$ cat src/rtl/udp_receive_pkg.sv
// Shared types and constants for the UDP receive slot scheduler.
package udp_receive_pkg;

  typedef enum logic [1:0] {
    I_IDLE,
    I_WRITE,
    I_DROP
  } ingress_state_type;

  typedef enum logic [1:0] {
    E_IDLE,
    E_DRAIN,
    E_RELEASE
  } egress_state_type;

  // A discarded slot stays unallocatable this long while its FIFO resets.
  localparam int unsigned COOLDOWN_CYCLES = 2;
  localparam int unsigned COOLDOWN_WIDTH  = $clog2(COOLDOWN_CYCLES + 1);

endpackage

$ cat src/rtl/round_robin_arbiter.sv
// Combinational round-robin pick: first requester at or after the pointer.
module round_robin_arbiter #(
  parameter int unsigned SLOT_COUNT       = 4,
  parameter int unsigned SLOT_INDEX_WIDTH = $clog2(SLOT_COUNT)
) (
  input  logic [SLOT_COUNT-1:0]       request_i,
  input  logic [SLOT_INDEX_WIDTH-1:0] pointer_i,
  output logic [SLOT_COUNT-1:0]       grant_o,
  output logic [SLOT_INDEX_WIDTH-1:0] grant_index_o,
  output logic                        grant_valid_o
);

  // Walk the slots starting at the pointer, wrapping once.
  always_comb begin
    int unsigned j;
    j             = 0;
    grant_o       = '0;
    grant_index_o = '0;
    grant_valid_o = 1'b0;
    for (int unsigned i = 0; i < SLOT_COUNT; i++) begin
      j = int'(pointer_i) + i;
      if (j >= SLOT_COUNT) begin
        j = j - SLOT_COUNT;
      end
      if (!grant_valid_o && request_i[j]) begin
        grant_valid_o = 1'b1;
        grant_o[j]    = 1'b1;
        grant_index_o = SLOT_INDEX_WIDTH'(j);
      end
    end
  end

endmodule

$ cat src/rtl/receive_slot_scheduler.sv
// Allocates ingress packets to free receive slots and round-robins complete
// slots onto a single downstream consumer.
module receive_slot_scheduler
  import udp_receive_pkg::*;
#(
  parameter int unsigned SLOT_COUNT       = 4,
  parameter int unsigned SLOT_INDEX_WIDTH = $clog2(SLOT_COUNT)
) (
  input  logic                         clock,
  input  logic                         reset_n,
  input  logic [7:0]                   data,
  input  logic                         data_enable,
  input  logic                         packet_start,
  input  logic                         good_packet,
  input  logic                         bad_packet,
  input  logic [SLOT_COUNT-1:0]        slot_ready,
  input  logic [SLOT_COUNT-1:0]        slot_data_ready,
  input  logic [8*SLOT_COUNT-1:0]      slot_push_data,
  input  logic [SLOT_COUNT-1:0]        slot_push_data_valid,
  input  logic [16*SLOT_COUNT-1:0]     slot_ipv4_identification,
  input  logic [16*SLOT_COUNT-1:0]     slot_ipv4_flags,
  output logic [7:0]                   slot_data,
  output logic [SLOT_COUNT-1:0]        slot_data_enable,
  output logic [SLOT_COUNT-1:0]        slot_good_packet,
  output logic [SLOT_COUNT-1:0]        slot_bad_packet,
  output logic [SLOT_COUNT-1:0]        slot_push_data_enable,
  input  logic                         push_data_enable,
  output logic [7:0]                   push_data,
  output logic                         push_data_valid,
  output logic                         frame_active,
  output logic [SLOT_INDEX_WIDTH-1:0]  frame_slot,
  output logic [15:0]                  frame_ipv4_identification,
  output logic [15:0]                  frame_ipv4_flags,
  output logic                         frame_done,
  output logic [15:0]                  dropped_packet_count
);

  typedef logic [SLOT_INDEX_WIDTH-1:0] idx_t;
  typedef logic [COOLDOWN_WIDTH-1:0]   cool_t;

  ingress_state_type     ingress_state_q, ingress_state_d;
  egress_state_type      egress_state_q, egress_state_d;
  idx_t                  ingress_slot_q, ingress_slot_d;
  idx_t                  frame_slot_q, frame_slot_d;
  idx_t                  rr_ptr_q, rr_ptr_d;
  logic                  frame_active_q, frame_active_d;
  logic [15:0]           ident_q, ident_d, flags_q, flags_d;
  logic [15:0]           dropped_count_q, dropped_count_d;
  logic [SLOT_COUNT-1:0] busy_q, busy_d, busy_clr;
  cool_t                 cooldown_q [SLOT_COUNT];
  cool_t                 cooldown_d [SLOT_COUNT];

  logic [SLOT_COUNT-1:0] free_slots;
  logic                  free_any;
  idx_t                  free_idx;
  logic [SLOT_COUNT-1:0] arb_grant;
  idx_t                  arb_idx;
  logic                  arb_valid;
  logic [15:0]           arb_ident, arb_flags;

  assign slot_data                 = data;
  assign frame_active              = frame_active_q;
  assign frame_slot                = frame_slot_q;
  assign frame_ipv4_identification = ident_q;
  assign frame_ipv4_flags          = flags_q;
  assign dropped_packet_count      = dropped_count_q;

  // Lowest-index slot that is idle, not holding a packet and not cooling down.
  always_comb begin
    free_slots = '0;
    free_any   = 1'b0;
    free_idx   = '0;
    for (int k = SLOT_COUNT - 1; k >= 0; k--) begin
      free_slots[k] = slot_ready[k] & ~busy_q[k] & (cooldown_q[k] == '0);
      if (free_slots[k]) begin
        free_any = 1'b1;
        free_idx = idx_t'(k);
      end
    end
  end

  round_robin_arbiter #(
    .SLOT_COUNT       (SLOT_COUNT),
    .SLOT_INDEX_WIDTH (SLOT_INDEX_WIDTH)
  ) u_arbiter (
    .request_i     (busy_q & slot_data_ready),
    .pointer_i     (rr_ptr_q),
    .grant_o       (arb_grant),
    .grant_index_o (arb_idx),
    .grant_valid_o (arb_valid)
  );

  // Header fields of the slot about to be granted.
  always_comb begin
    arb_ident = '0;
    arb_flags = '0;
    for (int k = 0; k < SLOT_COUNT; k++) begin
      if (arb_grant[k]) begin
        arb_ident = slot_ipv4_identification[16*k +: 16];
        arb_flags = slot_ipv4_flags[16*k +: 16];
      end
    end
  end

  // State registers for both FSMs and the slot bookkeeping.
  always_ff @(posedge clock) begin
    if (!reset_n) begin
      ingress_state_q <= I_IDLE;
      egress_state_q  <= E_IDLE;
      ingress_slot_q  <= '0;
      frame_slot_q    <= '0;
      rr_ptr_q        <= '0;
      frame_active_q  <= 1'b0;
      ident_q         <= '0;
      flags_q         <= '0;
      dropped_count_q <= '0;
      busy_q          <= '0;
      for (int k = 0; k < SLOT_COUNT; k++) cooldown_q[k] <= '0;
    end else begin
      ingress_state_q <= ingress_state_d;
      egress_state_q  <= egress_state_d;
      ingress_slot_q  <= ingress_slot_d;
      frame_slot_q    <= frame_slot_d;
      rr_ptr_q        <= rr_ptr_d;
      frame_active_q  <= frame_active_d;
      ident_q         <= ident_d;
      flags_q         <= flags_d;
      dropped_count_q <= dropped_count_d;
      busy_q          <= busy_d;
      for (int k = 0; k < SLOT_COUNT; k++) cooldown_q[k] <= cooldown_d[k];
    end
  end

  // Ingress next state: allocate on packet start, return to idle on a verdict.
  always_comb begin
    ingress_state_d = ingress_state_q;
    ingress_slot_d  = ingress_slot_q;
    dropped_count_d = dropped_count_q;
    case (ingress_state_q)
      I_IDLE: begin
        if (packet_start && data_enable) begin
          if (free_any) begin
            ingress_slot_d  = free_idx;
            ingress_state_d = I_WRITE;
          end else begin
            ingress_state_d = I_DROP;
            if (dropped_count_q != 16'hFFFF) dropped_count_d = dropped_count_q + 16'd1;
          end
        end
      end
      I_WRITE, I_DROP: begin
        if (good_packet || bad_packet) ingress_state_d = I_IDLE;
      end
      default: ingress_state_d = I_IDLE;
    endcase
  end

  // Ingress outputs: steer strobes and verdicts to the allocated slot.
  always_comb begin
    slot_data_enable = '0;
    slot_good_packet = '0;
    slot_bad_packet  = '0;
    case (ingress_state_q)
      I_IDLE: begin
        // The first byte lands in the slot being selected this cycle.
        if (packet_start && data_enable && free_any) slot_data_enable[free_idx] = 1'b1;
      end
      I_WRITE: begin
        slot_data_enable[ingress_slot_q] = data_enable;
        if (bad_packet) begin
          slot_bad_packet[ingress_slot_q] = 1'b1;
        end else if (good_packet) begin
          slot_good_packet[ingress_slot_q] = 1'b1;
        end
      end
      default: ;
    endcase
  end

  // Slot bookkeeping: good verdict marks busy, release clears, bad starts cooldown.
  always_comb begin
    busy_d = (busy_q | slot_good_packet) & ~busy_clr;
    for (int k = 0; k < SLOT_COUNT; k++) begin
      if (slot_bad_packet[k]) begin
        cooldown_d[k] = cool_t'(COOLDOWN_CYCLES);
      end else if (cooldown_q[k] != '0) begin
        cooldown_d[k] = cooldown_q[k] - 1'b1;
      end else begin
        cooldown_d[k] = '0;
      end
    end
  end

  // Egress next state: grant, drain until the slot empties, then release.
  always_comb begin
    egress_state_d = egress_state_q;
    frame_slot_d   = frame_slot_q;
    frame_active_d = frame_active_q;
    ident_d        = ident_q;
    flags_d        = flags_q;
    rr_ptr_d       = rr_ptr_q;
    case (egress_state_q)
      E_IDLE: begin
        if (arb_valid) begin
          frame_slot_d   = arb_idx;
          ident_d        = arb_ident;
          flags_d        = arb_flags;
          frame_active_d = 1'b1;
          egress_state_d = E_DRAIN;
        end
      end
      E_DRAIN: begin
        if (!slot_data_ready[frame_slot_q]) egress_state_d = E_RELEASE;
      end
      E_RELEASE: begin
        frame_active_d = 1'b0;
        rr_ptr_d       = (frame_slot_q == idx_t'(SLOT_COUNT - 1)) ? '0 : frame_slot_q + 1'b1;
        egress_state_d = E_IDLE;
      end
      default: egress_state_d = E_IDLE;
    endcase
  end

  // Egress outputs: consumer read strobe and byte mux from the granted slot.
  always_comb begin
    busy_clr              = '0;
    frame_done            = 1'b0;
    slot_push_data_enable = '0;
    push_data             = '0;
    push_data_valid       = 1'b0;
    if (frame_active_q) begin
      push_data       = slot_push_data[{frame_slot_q, 3'b000} +: 8];
      push_data_valid = slot_push_data_valid[frame_slot_q];
    end
    case (egress_state_q)
      E_DRAIN:   slot_push_data_enable[frame_slot_q] = push_data_enable;
      E_RELEASE: begin
        busy_clr[frame_slot_q] = 1'b1;
        frame_done             = 1'b1;
      end
      default: ;
    endcase
  end

endmodule

$ cat config.mk
export PLATFORM = asap7
export DESIGN_NAME = receive_slot_scheduler
export DESIGN_NICKNAME = d
export VERILOG_FILES = /design/src/rtl/udp_receive_pkg.sv /design/src/rtl/round_robin_arbiter.sv /design/src/rtl/receive_slot_scheduler.sv
export SDC_FILE = /design/constraint.sdc
export NUM_CORES = 1
export LEC_CHECK = 0
export ABC_AREA = 0
export BUFFER_PORTS_ARGS = -buffer_cell BUFx3_ASAP7_75t_R
export CORE_MARGIN = 1
export CORE_UTILIZATION = 48
export CORNER = WC
export DETAILED_ROUTE_END_ITERATION = 6
export PLACE_DENSITY = 0.92
export SETUP_SLACK_MARGIN = 30.0
export SLEW_MARGIN = 40
export SYNTH_ARGS = -nofsm -noshare
export SYNTH_HDL_FRONTEND = slang
export SYNTH_SLANG_ARGS = --single-unit
$ cat constraint.sdc
# times in ps, capacitances in fF
create_clock -name clock -period 690 [get_ports clock]
set_input_delay 0 -clock clock [delete_from_list [all_inputs] [get_ports clock]]
set_output_delay 0 -clock clock [all_outputs]
set_load 2 [all_outputs]
==> results of run 1 <==
## state kept, by name, indices dropped and copies added, names as in the netlist
register	count
cooldown_q	8
dropped_packet_count	16
frame_ipv4_flags	16
ingress_slot_q	2
busy_q	4
ingress_state_q	2
frame_ipv4_identification	16
rr_ptr_q	2
frame_slot	2
frame_active	1
egress_state_q	2
## per-layer routing
metal	share of wire (%)	track usage, %
M2	32	25.90
M3	44	23.38
M4	16	4.533
M5	7.4	5.449
M6	0.099	0.1968
M7	0	0
## worst reg2reg max path, stage by stage, from the launching register on
cell and delay, ps:
DFFHQNx1_ASAP7_75t_R 134, INVx1_ASAP7_75t_R 63, OA211x2_ASAP7_75t_R 59, OA21x2_ASAP7_75t_R 94
AO32x1_ASAP7_75t_R 78, BUFx2_ASAP7_75t_R 30, OA211x2_ASAP7_75t_R 38, BUFx2_ASAP7_75t_R 28
## through the flow
step / hold WS [ps] / power (µW) / instances / util, % / instance area [µm²]
floorplan: 24.56 / 120.1 / 606 / - / 69.71
global placement: 0.04118 / 139.0 / 850 / 61.25 / 87.23
detailed placement: 0.04118 / 139.2 / 850 / 61.28 / 87.28
CTS: 0.04118 / 218.6 / 957 / 67.44 / 96.05
global route: 0.04834 / 224.2 / 959 / 67.55 / 96.20
finish: 0.04112 / 218.7 / 959 / 67.55 / 96.20
## cells in the final DEF (no fill, tap or decap), types with 3 or more instances in the layout
cell                    n
AND2x2_ASAP7_75t_R     34
AND3x1_ASAP7_75t_R     19
AND4x1_ASAP7_75t_R     12
AO21x1_ASAP7_75t_R     38
AO221x1_ASAP7_75t_R    24
AO222x2_ASAP7_75t_R     8
AO32x1_ASAP7_75t_R     27
AOI21x1_ASAP7_75t_R     6
AOI22x1_ASAP7_75t_R     3
BUFx2_ASAP7_75t_R      97
BUFx3_ASAP7_75t_R     254
BUFx4_ASAP7_75t_R      10
DFFHQNx1_ASAP7_75t_R   71
INVx1_ASAP7_75t_R      77
INVx5_ASAP7_75t_R       3
NAND2x1_ASAP7_75t_R    39
NOR2x1_ASAP7_75t_R     17
OA211x2_ASAP7_75t_R    53
OA21x2_ASAP7_75t_R     23
OAI21x1_ASAP7_75t_R     6
OR2x2_ASAP7_75t_R      10
OR3x1_ASAP7_75t_R      10
XNOR2x2_ASAP7_75t_R     6
## report_power, final
part	leakage, µW	internal [µW]	switching [µW]
logic	1.32	26.2	13.1
registers	0.179	97.5	1.34
clock network	0.0396	41.9	37.1
## cell families after synthesis
kind of cell	Yosys count	synth area share, %
and+or+nand+nor	151	19.81
DFF	71	29.70
buffers and inverters	182	16.08
AOI/OAI and AO/OA	196	33.03
xor gates and xnor gates	6	1.380
## final timing paths
| path | start | end | slack (ps) | depth (start not counted) |
|---|---|---|---|---|
| setup reg to reg | rr_ptr_q[1]$_SDFFE_PN0P_ | frame_ipv4_identification[9]$_SDFFE_PN0P_ | 148 | 7 |
| setup / recovery | frame_slot[1]$_SDFFE_PN0P_ | push_data[7] | 138 | 6 |
| hold / removal | data[5] | slot_data[5] | 0.04 | 0 |
| hold reg to reg | dropped_packet_count[14]$_SDFFE_PN0P_ | dropped_packet_count[14]$_SDFFE_PN0P_ | 93 | 1 |
## final cells by class
type,instances,area [µm²],area share [%]
Multi-Input combinational cell,353,37.82,39.31
Timing Repair Buffer,353,29.54,30.71
Sequential cell,71,20.70,21.52
Inverter,78,3.426,3.562
Tap cell,88,2.566,2.667
Clock buffer,12,1.764,1.834
Clock inverter,4,0.3791,0.3941
## synthesized netlist by cell type, types with 2 or more instances
master | instances | area [µm²]
BUFx2_ASAP7_75t_R | 101 | 7.363
INVx1_ASAP7_75t_R | 78 | 3.412
DFFHQNx1_ASAP7_75t_R | 71 | 20.70
OA211x2_ASAP7_75t_R | 53 | 6.182
AO21x1_ASAP7_75t_R | 39 | 3.412
NAND2x1_ASAP7_75t_R | 39 | 3.412
AND2x2_ASAP7_75t_R | 34 | 2.974
AO32x1_ASAP7_75t_R | 27 | 3.149
AO221x1_ASAP7_75t_R | 25 | 3.645
OA21x2_ASAP7_75t_R | 23 | 2.347
AND3x1_ASAP7_75t_R | 19 | 1.662
NOR2x1_ASAP7_75t_R | 17 | 1.487
AND4x1_ASAP7_75t_R | 12 | 1.225
OR2x2_ASAP7_75t_R | 10 | 0.8748
OR3x1_ASAP7_75t_R | 10 | 0.8748
AO222x2_ASAP7_75t_R | 8 | 1.400
AOI21x1_ASAP7_75t_R | 6 | 0.6998
OAI21x1_ASAP7_75t_R | 6 | 0.6998
XNOR2x2_ASAP7_75t_R | 6 | 0.9623
AOI22x1_ASAP7_75t_R | 3 | 0.4374
BUFx6f_ASAP7_75t_R | 3 | 0.4374
AND4x2_ASAP7_75t_R | 2 | 0.2333
AO22x1_ASAP7_75t_R | 2 | 0.2624
AOI211x1_ASAP7_75t_R | 2 | 0.3499
NOR3x1_ASAP7_75t_R | 2 | 0.3208
OR4x1_ASAP7_75t_R | 2 | 0.2041
## repair_timing
| item | in CTS | in global routing |
|---|---|---|
| hold endpoints to repair | 42 | 3 |
| hold buffers | 91 | 2 |
| resized for setup | 0 | 0 |
==> run summary, run 1 <==
SYNTH
--------------------------------------------------------------------------------------
Netlist Area Pre-Place                                                       69.71 µm²
Avg Inst Size Synth                                                         0.1150 µm²
Count of different cell masters after synthesis                                     32
Yosys warning count                                                                  1
Post-Syn Instances                                                                 606
Proportion of synthesized chip area in sequential cells                         29.70%
Prevailing post-synth register cell                                       DFFHQNx1_ASAP7_75t_R
Synthesis-stage register bit count                                                  71
FFs w/ async S/R, synth                                                             0%
Syn_nets                                                                           793

CLOCKING
--------------------------------------------------------------------------------------
H-tree lvl count                                                                     3
Number of buffers on the longest clock path                                          2
Num CTS Buffers                                                                      9
Number of setup buffers added after CTS                                              0
CTS tree                                                                         built
Num Clock Sinks                                                                     71
Clock-pin slew on the worst setup and hold paths                                 35 ps
Root Driver                                                               BUFx4_ASAP7_75t_R
Latest clock arrival within the worst-skew pair                                  94 ps

DIE
--------------------------------------------------------------------------------------
Number of placement rows                                                            44
Number of top-level design ports                                                   272
Die W                                                                         14.05 µm
Vert. Die Dim                                                                 14.05 µm
Initial standard-cell utilization of the core                                   48.95%
Full die area                                                                197.4 µm²
Floorplan Core Area                                                          142.4 µm²

JOB
--------------------------------------------------------------------------------------
Max-cap violation count                                                              0

PLACEMENT
--------------------------------------------------------------------------------------
Placer Congestion                                                               0.5904
Count of input and output buffers                                                  255
Post-place setup slack                                                        198.4 ps
HPWL after DPL                                                                 1433 µm

GRT
--------------------------------------------------------------------------------------
Grt ovf                                                                              0
First-pass GRT wire length                                                     3083 µm
Overall Global Routing Usage                                                    12.10%
Number of global-route vias before repair                                         6454
Largest net degree at the start of global routing                                   67

TIMING
--------------------------------------------------------------------------------------
Part of the cycle the worst path needs                                          79.97%
Aggregate negative setup slack                                                    0 ps
Unrepaired setup endpoints after global routing                                  false
Highest Clock Rate                                                            1812 MHz
Hold violation total from the final report                                           0
Max_slew headroom                                                               41.26%
Pin slew with the least headroom to its limit                                 188.0 ps
Worst Slack Setup Final                                                       138.2 ps
Final slew viol count                                                                0
Setup Skew                                                                    6.911 ps
Final period demand of the worst path                                         551.8 ps
Final setup violation count                                                          0

FINAL LAYOUT
--------------------------------------------------------------------------------------
Count of fill cells added during filler insertion                                  638
Total number of nets in the final design                                          1053
Share of final-layout standard cells stronger than drive strength 1             58.78%
Diode count                                                                          0
Area Overhead vs Synth                                                          38.00%

SETUP PATH
--------------------------------------------------------------------------------------
Kind of critical path                                                          reg2out
Critical path fanouts, max                                                          26
Arrival time at the worst endpoint                                              552 ps
Dominant delay contributor by cell family on the critical path            buffers and inverters
Critical path startpoint category                                            flip-flop
Buffers and inverters on the worst path                                              3
Worst endpoint required time                                                    690 ps
Library cell contributing the largest single delay on the critical path   DFFHQNx1_ASAP7_75t_R
Biggest cell delay along the critical path                                      101 ps
Critical Path Sink Type                                                     output pin
Cell-by-cell trace of the critical path                                   BUFx2 -> INVx2 -> AO21x1 -> OR2x2 -> OA211x2 -> BUFx3

ROUTE
--------------------------------------------------------------------------------------
Drt first pass iters                                                                 4
Drt total wl                                                                   2013 µm
Detail Route Antenna Nets                                                            0
First-iteration detailed-routing DRC count                                         226
M4 routed WL                                                                    324 µm
Average wire per standard cell                                                2.099 µm
Length of routed M3 wiring                                                      889 µm
Via-to-Cell Ratio                                                                7.094
Via count of the routed design                                                    6803
DRC viols                                                                            0
M2 wire length                                                                  648 µm

POWER
--------------------------------------------------------------------------------------
Leakage Power                                                                 1.543 µW
Peak supply drop                                                              1.131 mV
PwrDens                                                                    2273 nW/µm²

STATUS
--------------------------------------------------------------------------------------
Status                                                                    finished, final reports clean

MIN PATH
--------------------------------------------------------------------------------------
Tightest Hold Check Type                                                        in2out

(Power assumes the default switching activity.)
==> run 2: changes to the inputs <==
--- a/config.mk
+++ b/config.mk
@@ -5,13 +5,13 @@
 export SDC_FILE = /design/constraint.sdc
 export NUM_CORES = 1
 export LEC_CHECK = 0
-export ABC_AREA = 0
+export ABC_AREA = 1
 export BUFFER_PORTS_ARGS = -buffer_cell BUFx3_ASAP7_75t_R
 export CORE_MARGIN = 1
 export CORE_UTILIZATION = 48
 export CORNER = WC
 export DETAILED_ROUTE_END_ITERATION = 6
-export PLACE_DENSITY = 0.92
+export PLACE_DENSITY = 0.89
 export SETUP_SLACK_MARGIN = 30.0
 export SLEW_MARGIN = 40
 export SYNTH_ARGS = -nofsm -noshare
==> constraint.sdc (replaced) <==
# times in ps, capacitances in fF
create_clock -name clock -period 570 [get_ports clock]
set_input_delay 0 -clock clock [delete_from_list [all_inputs] [get_ports clock]]
set_output_delay 0 -clock clock [all_outputs]
set_load 2 [all_outputs]
==> run 2 against run 1 <==
Effect of this change: clock-buffer cell count is the same; sequential power grew 90%; worst hold slack is essentially flat; die area grew 24%; global-route usage grew 3.2 points; via count grew 53%; largest cell class unchanged.
==> run summary, run 2 <==
STATUS
--------------------------------------------------------------------------------------
Status                                                                    finished, final reports clean

GRT
--------------------------------------------------------------------------------------
GRT M3 Usage                                                                    31.71%
Most Used Layer, Global Route                                                       M3
Overall Global Routing Usage                                                    15.34%
Number of global-route vias before repair                                         9260
Grt ovf                                                                              0
Largest net degree at the start of global routing                                   37
Global-route M2 utilization                                                     30.18%
First-pass GRT wire length                                                     4747 µm
GR Util M4                                                                      5.925%

DIE
--------------------------------------------------------------------------------------
Number of top-level design ports                                                   272
Die W                                                                         15.67 µm
Floorplan Core Area                                                          183.7 µm²
Full die area                                                                245.4 µm²
Vert. Die Dim                                                                 15.67 µm
Number of placement rows                                                            50
Initial standard-cell utilization of the core                                   48.80%

SYNTH
--------------------------------------------------------------------------------------
FFs w/ async S/R, synth                                                             0%
Top cell types by occurrence after synthesis                              AOI21x1_ASAP7_75t_R (191), INVx1_ASAP7_75t_R (187), DFFHQNx1_ASAP7_75t_R (71)
Avg Inst Size Synth                                                         0.1104 µm²
Top cells by area, synth                                                  AOI21x1_ASAP7_75t_R (25%), DFFHQNx1_ASAP7_75t_R (23%), INVx1_ASAP7_75t_R (9.1%)
Netlist Area Pre-Place                                                       89.65 µm²
Yosys warning count                                                                  1
Share of the synthesized area in the top cell type                              24.85%
Syn_nets                                                                           999
Count of different cell masters after synthesis                                     32
Prevailing post-synth register cell                                       DFFHQNx1_ASAP7_75t_R
Proportion of synthesized chip area in sequential cells                         23.09%
Synth area leader                                                         AOI21x1_ASAP7_75t_R
Post-Syn Instances                                                                 812
Most frequent cell after synthesis                                        AOI21x1_ASAP7_75t_R
Synthesis-stage register bit count                                                  71

CLOCKING
--------------------------------------------------------------------------------------
Num Clock Sinks                                                                     71
Root Driver                                                               BUFx4_ASAP7_75t_R
Latest clock arrival within the worst-skew pair                                  94 ps
Num CTS Buffers                                                                      9
Clock-pin slew on the worst setup and hold paths                                 39 ps
H-tree lvl count                                                                     3
CTS tree                                                                         built
Number of buffers on the longest clock path                                          2

FINAL LAYOUT
--------------------------------------------------------------------------------------
Fin area                                                                     138.7 µm²
Most common library cell in the layout ignoring fill and taps             BUFx2_ASAP7_75t_R
Final standard cell count with taps included and fillers excluded                 1464
Final core utilization                                                          75.49%
Total number of nets in the final design                                          1546
Share of final-layout standard cells stronger than drive strength 1             50.37%
Diode count                                                                          0
Highest-count cells in the layout ignoring fill and taps                  BUFx2_ASAP7_75t_R (319), BUFx3_ASAP7_75t_R (260), AOI21x1_ASAP7_75t_R (191), INVx1_ASAP7_75t_R (186), DFFHQNx1_ASAP7_75t_R (70)
Area Overhead vs Synth                                                          54.69%

SETUP PATH
--------------------------------------------------------------------------------------
Library cell contributing the largest single delay on the critical path   DFFHQNx2_ASAP7_75t_R
Arrival time at the worst endpoint                                              621 ps
Critical Path Sink Type                                                      flip-flop
Biggest cell delay along the critical path                                      117 ps
Critical path startpoint category                                            flip-flop
Most frequent cell on the critical path                                   AOI21x1_ASAP7_75t_R
Critical path fanouts, max                                                          11
Cell-by-cell trace of the critical path                                   BUFx3 -> XOR2x2 -> AOI21x1 -> OAI21x1 -> BUFx6f -> NOR3x1 -> NOR2x2 -> BUFx10 -> AOI21x1 -> NOR3x1 -> AOI21x1
Worst endpoint required time                                                    646 ps
Kind of critical path                                                          reg2reg

POWER
--------------------------------------------------------------------------------------
PwrDens                                                                    5157 nW/µm²
Total power after layout                                                      715.3 µW
Leakage Power                                                                 2.078 µW
Peak supply drop                                                              2.489 mV

MIN PATH
--------------------------------------------------------------------------------------
Tightest Hold Check Type                                                        in2out

TIMING
--------------------------------------------------------------------------------------
Final period demand of the worst path                                         545.3 ps
Final setup violation count                                                          0
Unrepaired setup endpoints after global routing                                   true
Setup Skew                                                                    6.433 ps
Highest Clock Rate                                                            1834 MHz
Pin slew with the least headroom to its limit                                 158.4 ps
Aggregate negative setup slack                                                    0 ps
Part of the cycle the worst path needs                                          95.66%
Hold violation total from the final report                                           0
Final slew viol count                                                                0
Max_slew headroom                                                               50.49%

ROUTE
--------------------------------------------------------------------------------------
Drt first pass iters                                                                 4
Length of routed M3 wiring                                                     1755 µm
M4 routed WL                                                                    615 µm
Via count of the routed design                                                   10410
Drt total wl                                                                   3656 µm
Via-to-Cell Ratio                                                                7.111
DRC viols                                                                            0
Average wire per standard cell                                                2.497 µm
M2 wire length                                                                 1006 µm
Detail Route Antenna Nets                                                            0
First-iteration detailed-routing DRC count                                         174

PLACEMENT
--------------------------------------------------------------------------------------
Count of input and output buffers                                                  255
Area after detailed placement                                                111.9 µm²
Total placed cells including tap cells                                            1127
HPWL after DPL                                                                 1899 µm
Placer Congestion                                                               0.5903

JOB
--------------------------------------------------------------------------------------
Max-cap violation count                                                              0

run 2: area by class of cell:
class                   instances  area, µm²
clock inverters                 4     0.3791
repair buffers                603      49.67
flip-flops and latches         71      20.72
fillers                       641      45.02
clock buffers                  12      1.764
inverters                     189      8.413
multi-input cells             485      54.82
well taps                     100      2.916
run 2: metal layers:
layer,vias up,share of wire (%)
M1,3702,-
M2,5194,28
M3,1216,48
M4,287,17
M5,12,7.5
M6,0,0.082
M7,-,0
run 2: what timing repair did:
action	in CTS	in global routing
pin swaps	0	13
hold buffers	231	72
setup buffers	2	10
setup endpoints to repair	33	32
gates cloned	0	6
hold endpoints to repair	57	37
resized for setup	2	37
run 2: final timing paths:
path / slack [ps] / cells past startpoint / endpoint / from
max: 25 / 11 / frame_ipv4_flags[8]$_SDFFE_PN0P_ / rr_ptr_q[0]$_SDFFE_PN0P_
min: 0.04 / 0 / slot_data[7] / data[7]
max reg2reg: 25 / 11 / frame_ipv4_flags[8]$_SDFFE_PN0P_ / rr_ptr_q[0]$_SDFFE_PN0P_
min reg2reg: 89 / 1 / dropped_packet_count[14]$_SDFFE_PN0P_ / dropped_packet_count[14]$_SDFFE_PN0P_
run 2: cells by family (layout without fill, tap and decap cells):
group	Yosys count	count (layout)	share of synthesized area (%)
AOI/OAI and AO/OA	306	306	38.77
xor gates and xnor gates	8	8	1.447
buffers and inverters	256	808	15.95
DFF	71	71	23.09
and+or+nand+nor	171	171	20.74
run 2: where the power goes:
group          internal [µW]  switching (µW)
Combinational            194             233
Sequential               168            19.3
Clock                   50.8            47.7
Total                    413             300
run 2: stage by stage:
step	hold WS, ps	worst slack [ps]
final	0.04021	24.73
after global routing	0.05412	7.955
after CTS	-38.53	34.13
after detailed placement	0.04118	-9.892
after global placement	0.04118	1.343
after floorplan	12.93	62.55
run 2: critical path, delay by kind of cell, from the launching register on:
family / cells / cell delay, ps
buffers and inverters: 3 / 131
DFF: 1 / 117
xor gates and xnor gates: 1 / 52
AOI/OAI and AO/OA: 4 / 124
and+or+nand+nor: 3 / 98
==> run 3: changes to the inputs <==
==> constraint.sdc (replaced) <==
# times in ps, capacitances in fF
create_clock -name clock -period 570 [get_ports clock]
set_input_delay 114 -clock clock [delete_from_list [all_inputs] [get_ports clock]]
set_output_delay 114 -clock clock [all_outputs]
set_load 2 [all_outputs]
==> run 3 against run 2 <==
Effect of this change: via count is 23% lower; critical path type is now reg2out; critical path depth is 6 lower; wire length is 34% lower; setup slack better by 15 ps; cell area is 15% lower; clock skew hardly changed; flip-flop and latch count stayed put; maximum frequency is 2.8% higher; clock power is 16% higher; power is 6.4% lower; sequential power is 3% lower; non-clock buffer count is 292 lower.
==> run summary, run 3 (synthesized netlist as in run 2, its figures left out) <==
SETUP PATH
--------------------------------------------------------------------------------------
Library cell contributing the largest single delay on the critical path   DFFHQNx1_ASAP7_75t_R
Critical Path Sink Type                                                     output pin
Dominant delay contributor by cell family on the critical path            compound AO/OA/AOI/OAI gates
Critical path fanouts, max                                                           4
Kind of critical path                                                          reg2out
Critical path startpoint category                                            flip-flop
Buffers and inverters on the worst path                                              1
Cell-by-cell trace of the critical path                                   AND4x2 -> NOR2x1 -> OA211x2 -> AO32x1 -> BUFx3
Worst endpoint required time                                                    456 ps
Arrival time at the worst endpoint                                              417 ps
Biggest cell delay along the critical path                                       91 ps

CLOCKING
--------------------------------------------------------------------------------------
H-tree lvl count                                                                     3
Latest clock arrival within the worst-skew pair                                  94 ps
Root Driver                                                               BUFx4_ASAP7_75t_R
Number of buffers on the longest clock path                                          2
Num Clock Sinks                                                                     71
Post-cts hold buffer count                                                           0
Num CTS Buffers                                                                      9
CTS tree                                                                         built
Clock-pin slew on the worst setup and hold paths                                 37 ps

POWER
--------------------------------------------------------------------------------------
Total power after layout                                                      669.8 µW
PwrDens                                                                    5679 nW/µm²
Leakage Power                                                                 1.818 µW
Peak supply drop                                                              2.211 mV

TIMING
--------------------------------------------------------------------------------------
Final setup violation count                                                          0
Final period demand of the worst path                                         530.5 ps
Part of the cycle the worst path needs                                          93.07%
Pin slew with the least headroom to its limit                                 177.8 ps
Max_slew headroom                                                               44.44%
Hold violation total from the final report                                           0
Setup Skew                                                                    6.445 ps
Unrepaired setup endpoints after global routing                                   true
Highest Clock Rate                                                            1885 MHz
Final slew viol count                                                                0

FINAL LAYOUT
--------------------------------------------------------------------------------------
Diode count                                                                          0
Total number of nets in the final design                                          1254
Final core utilization                                                          64.21%
Final standard cell count with taps included and fillers excluded                 1172
Most common library cell in the layout ignoring fill and taps             BUFx3_ASAP7_75t_R
Area Overhead vs Synth                                                          31.57%
Share of final-layout standard cells stronger than drive strength 1             37.41%
Highest-count cells in the layout ignoring fill and taps                  BUFx3_ASAP7_75t_R (259), AOI21x1_ASAP7_75t_R (191), INVx1_ASAP7_75t_R (184), DFFHQNx1_ASAP7_75t_R (69)
Count of fill cells added during filler insertion                                  954
Fin area                                                                     118.0 µm²

GRT
--------------------------------------------------------------------------------------
First-pass GRT wire length                                                     3712 µm
Number of global-route vias before repair                                         7418
Largest net degree at the start of global routing                                   39
Overall Global Routing Usage                                                    11.81%
Grt ovf                                                                              0

ROUTE
--------------------------------------------------------------------------------------
M2 wire length                                                                  780 µm
Length of routed M3 wiring                                                     1089 µm
Average wire per standard cell                                                2.055 µm
Drt first pass iters                                                                 4
First-iteration detailed-routing DRC count                                          78
M4 routed WL                                                                    415 µm
Via-to-Cell Ratio                                                                6.806
DRC viols                                                                            0
Via count of the routed design                                                    7977
Drt total wl                                                                   2408 µm
Detail Route Antenna Nets                                                            0

DIE
--------------------------------------------------------------------------------------
Number of placement rows                                                            50
Floorplan Core Area                                                          183.7 µm²
Initial standard-cell utilization of the core                                   48.80%
Vert. Die Dim                                                                 15.67 µm
Number of top-level design ports                                                   272
Full die area                                                                245.4 µm²
Die W                                                                         15.67 µm

MIN PATH
--------------------------------------------------------------------------------------
Tightest Hold Check Type                                                        in2reg

STATUS
--------------------------------------------------------------------------------------
Status                                                                    finished, final reports clean

PLACEMENT
--------------------------------------------------------------------------------------
Placer Congestion                                                               0.5808
Count of input and output buffers                                                  255
Total placed cells including tap cells                                            1127
HPWL after DPL                                                                 1885 µm
Area after detailed placement                                                112.1 µm²

JOB
--------------------------------------------------------------------------------------
Max-cap violation count                                                              0

-- run 3: changes by cell type in the layout (fill, tap and decap cells not counted), sizes merged --
cell	change
BUF	-289
INV	-3
-- run 3: worst paths after layout --
check	startpoint	end	slack [ps]	cells past startpoint
hold / removal	slot_ipv4_flags[21]	frame_ipv4_flags[5]$_SDFFE_PN0P_	49	3
setup reg to reg	rr_ptr_q[0]$_SDFFE_PN0P_	frame_ipv4_flags[14]$_SDFFE_PN0P_	47	11
setup / recovery	cooldown_q[0][0]$_SDFF_PP0_	slot_data_enable[2]	39	5
hold reg to reg	dropped_packet_count[5]$_SDFFE_PN0P_	dropped_packet_count[5]$_SDFFE_PN0P_	88	1
-- run 3: worst register-to-register path, delay by kind of cell (launching register included) --
family                 cells  stage delay, ps
XOR/XNOR                   1              61
flip-flops                 1             111
AND/OR/NAND/NOR            4             113
AO/OA/AOI/OAI              4             118
buffers and inverters      2             100
-- run 3: layout make-up --
cell class / count / area (µm²) / share of cell area, %
repair buffers: 311 / 28.36 / 24.04
well taps: 100 / 2.916 / 2.472
flip-flops and latches: 71 / 20.73 / 17.58
clock buffers: 15 / 2.522 / 2.138
clock inverters: 1 / 0.07290 / 0.06180
multi-input cells: 485 / 54.91 / 46.55
inverters: 189 / 8.442 / 7.157
-- run 3: power breakdown --
part,internal [µW],switching [µW],leakage [µW],total (µW)
Sequential,168,14.6,0.183,183
Combinational,169,202,1.59,373
Clock,69.9,43.9,0.0503,114
Total,407,261,1.82,670
-- run 3: routing by layer --
metal / track usage [%] / share of wire (%)
M4: 5.297 / 17
M5: 3.984 / 5.0
M7: 0 / 0
M6: 0.1555 / 0.083
M2: 26.42 / 32
M3: 22.06 / 45
-- run 3: metrics by stage --
step | hold WS [ps] | TNS, ps | setup slack (ps)
2_1_floorplan | 82.35 | 0 | 62.55
3_3_place_gp | 86.09 | -0.09526 | -0.09526
6_report | 48.56 | 0 | 39.49
5_1_grt | 40.22 | 0 | 24.61
3_5_place_dp | 87.02 | -98.79 | -9.123
4_1_cts | 44.31 | 0 | 32.39
-- run 3: what timing repair did --
action                     4_1_cts  5_1_grt
setup buffers                    9       20
setup endpoints to repair       44       43
pin swaps                        0        6
resized for setup                7       21
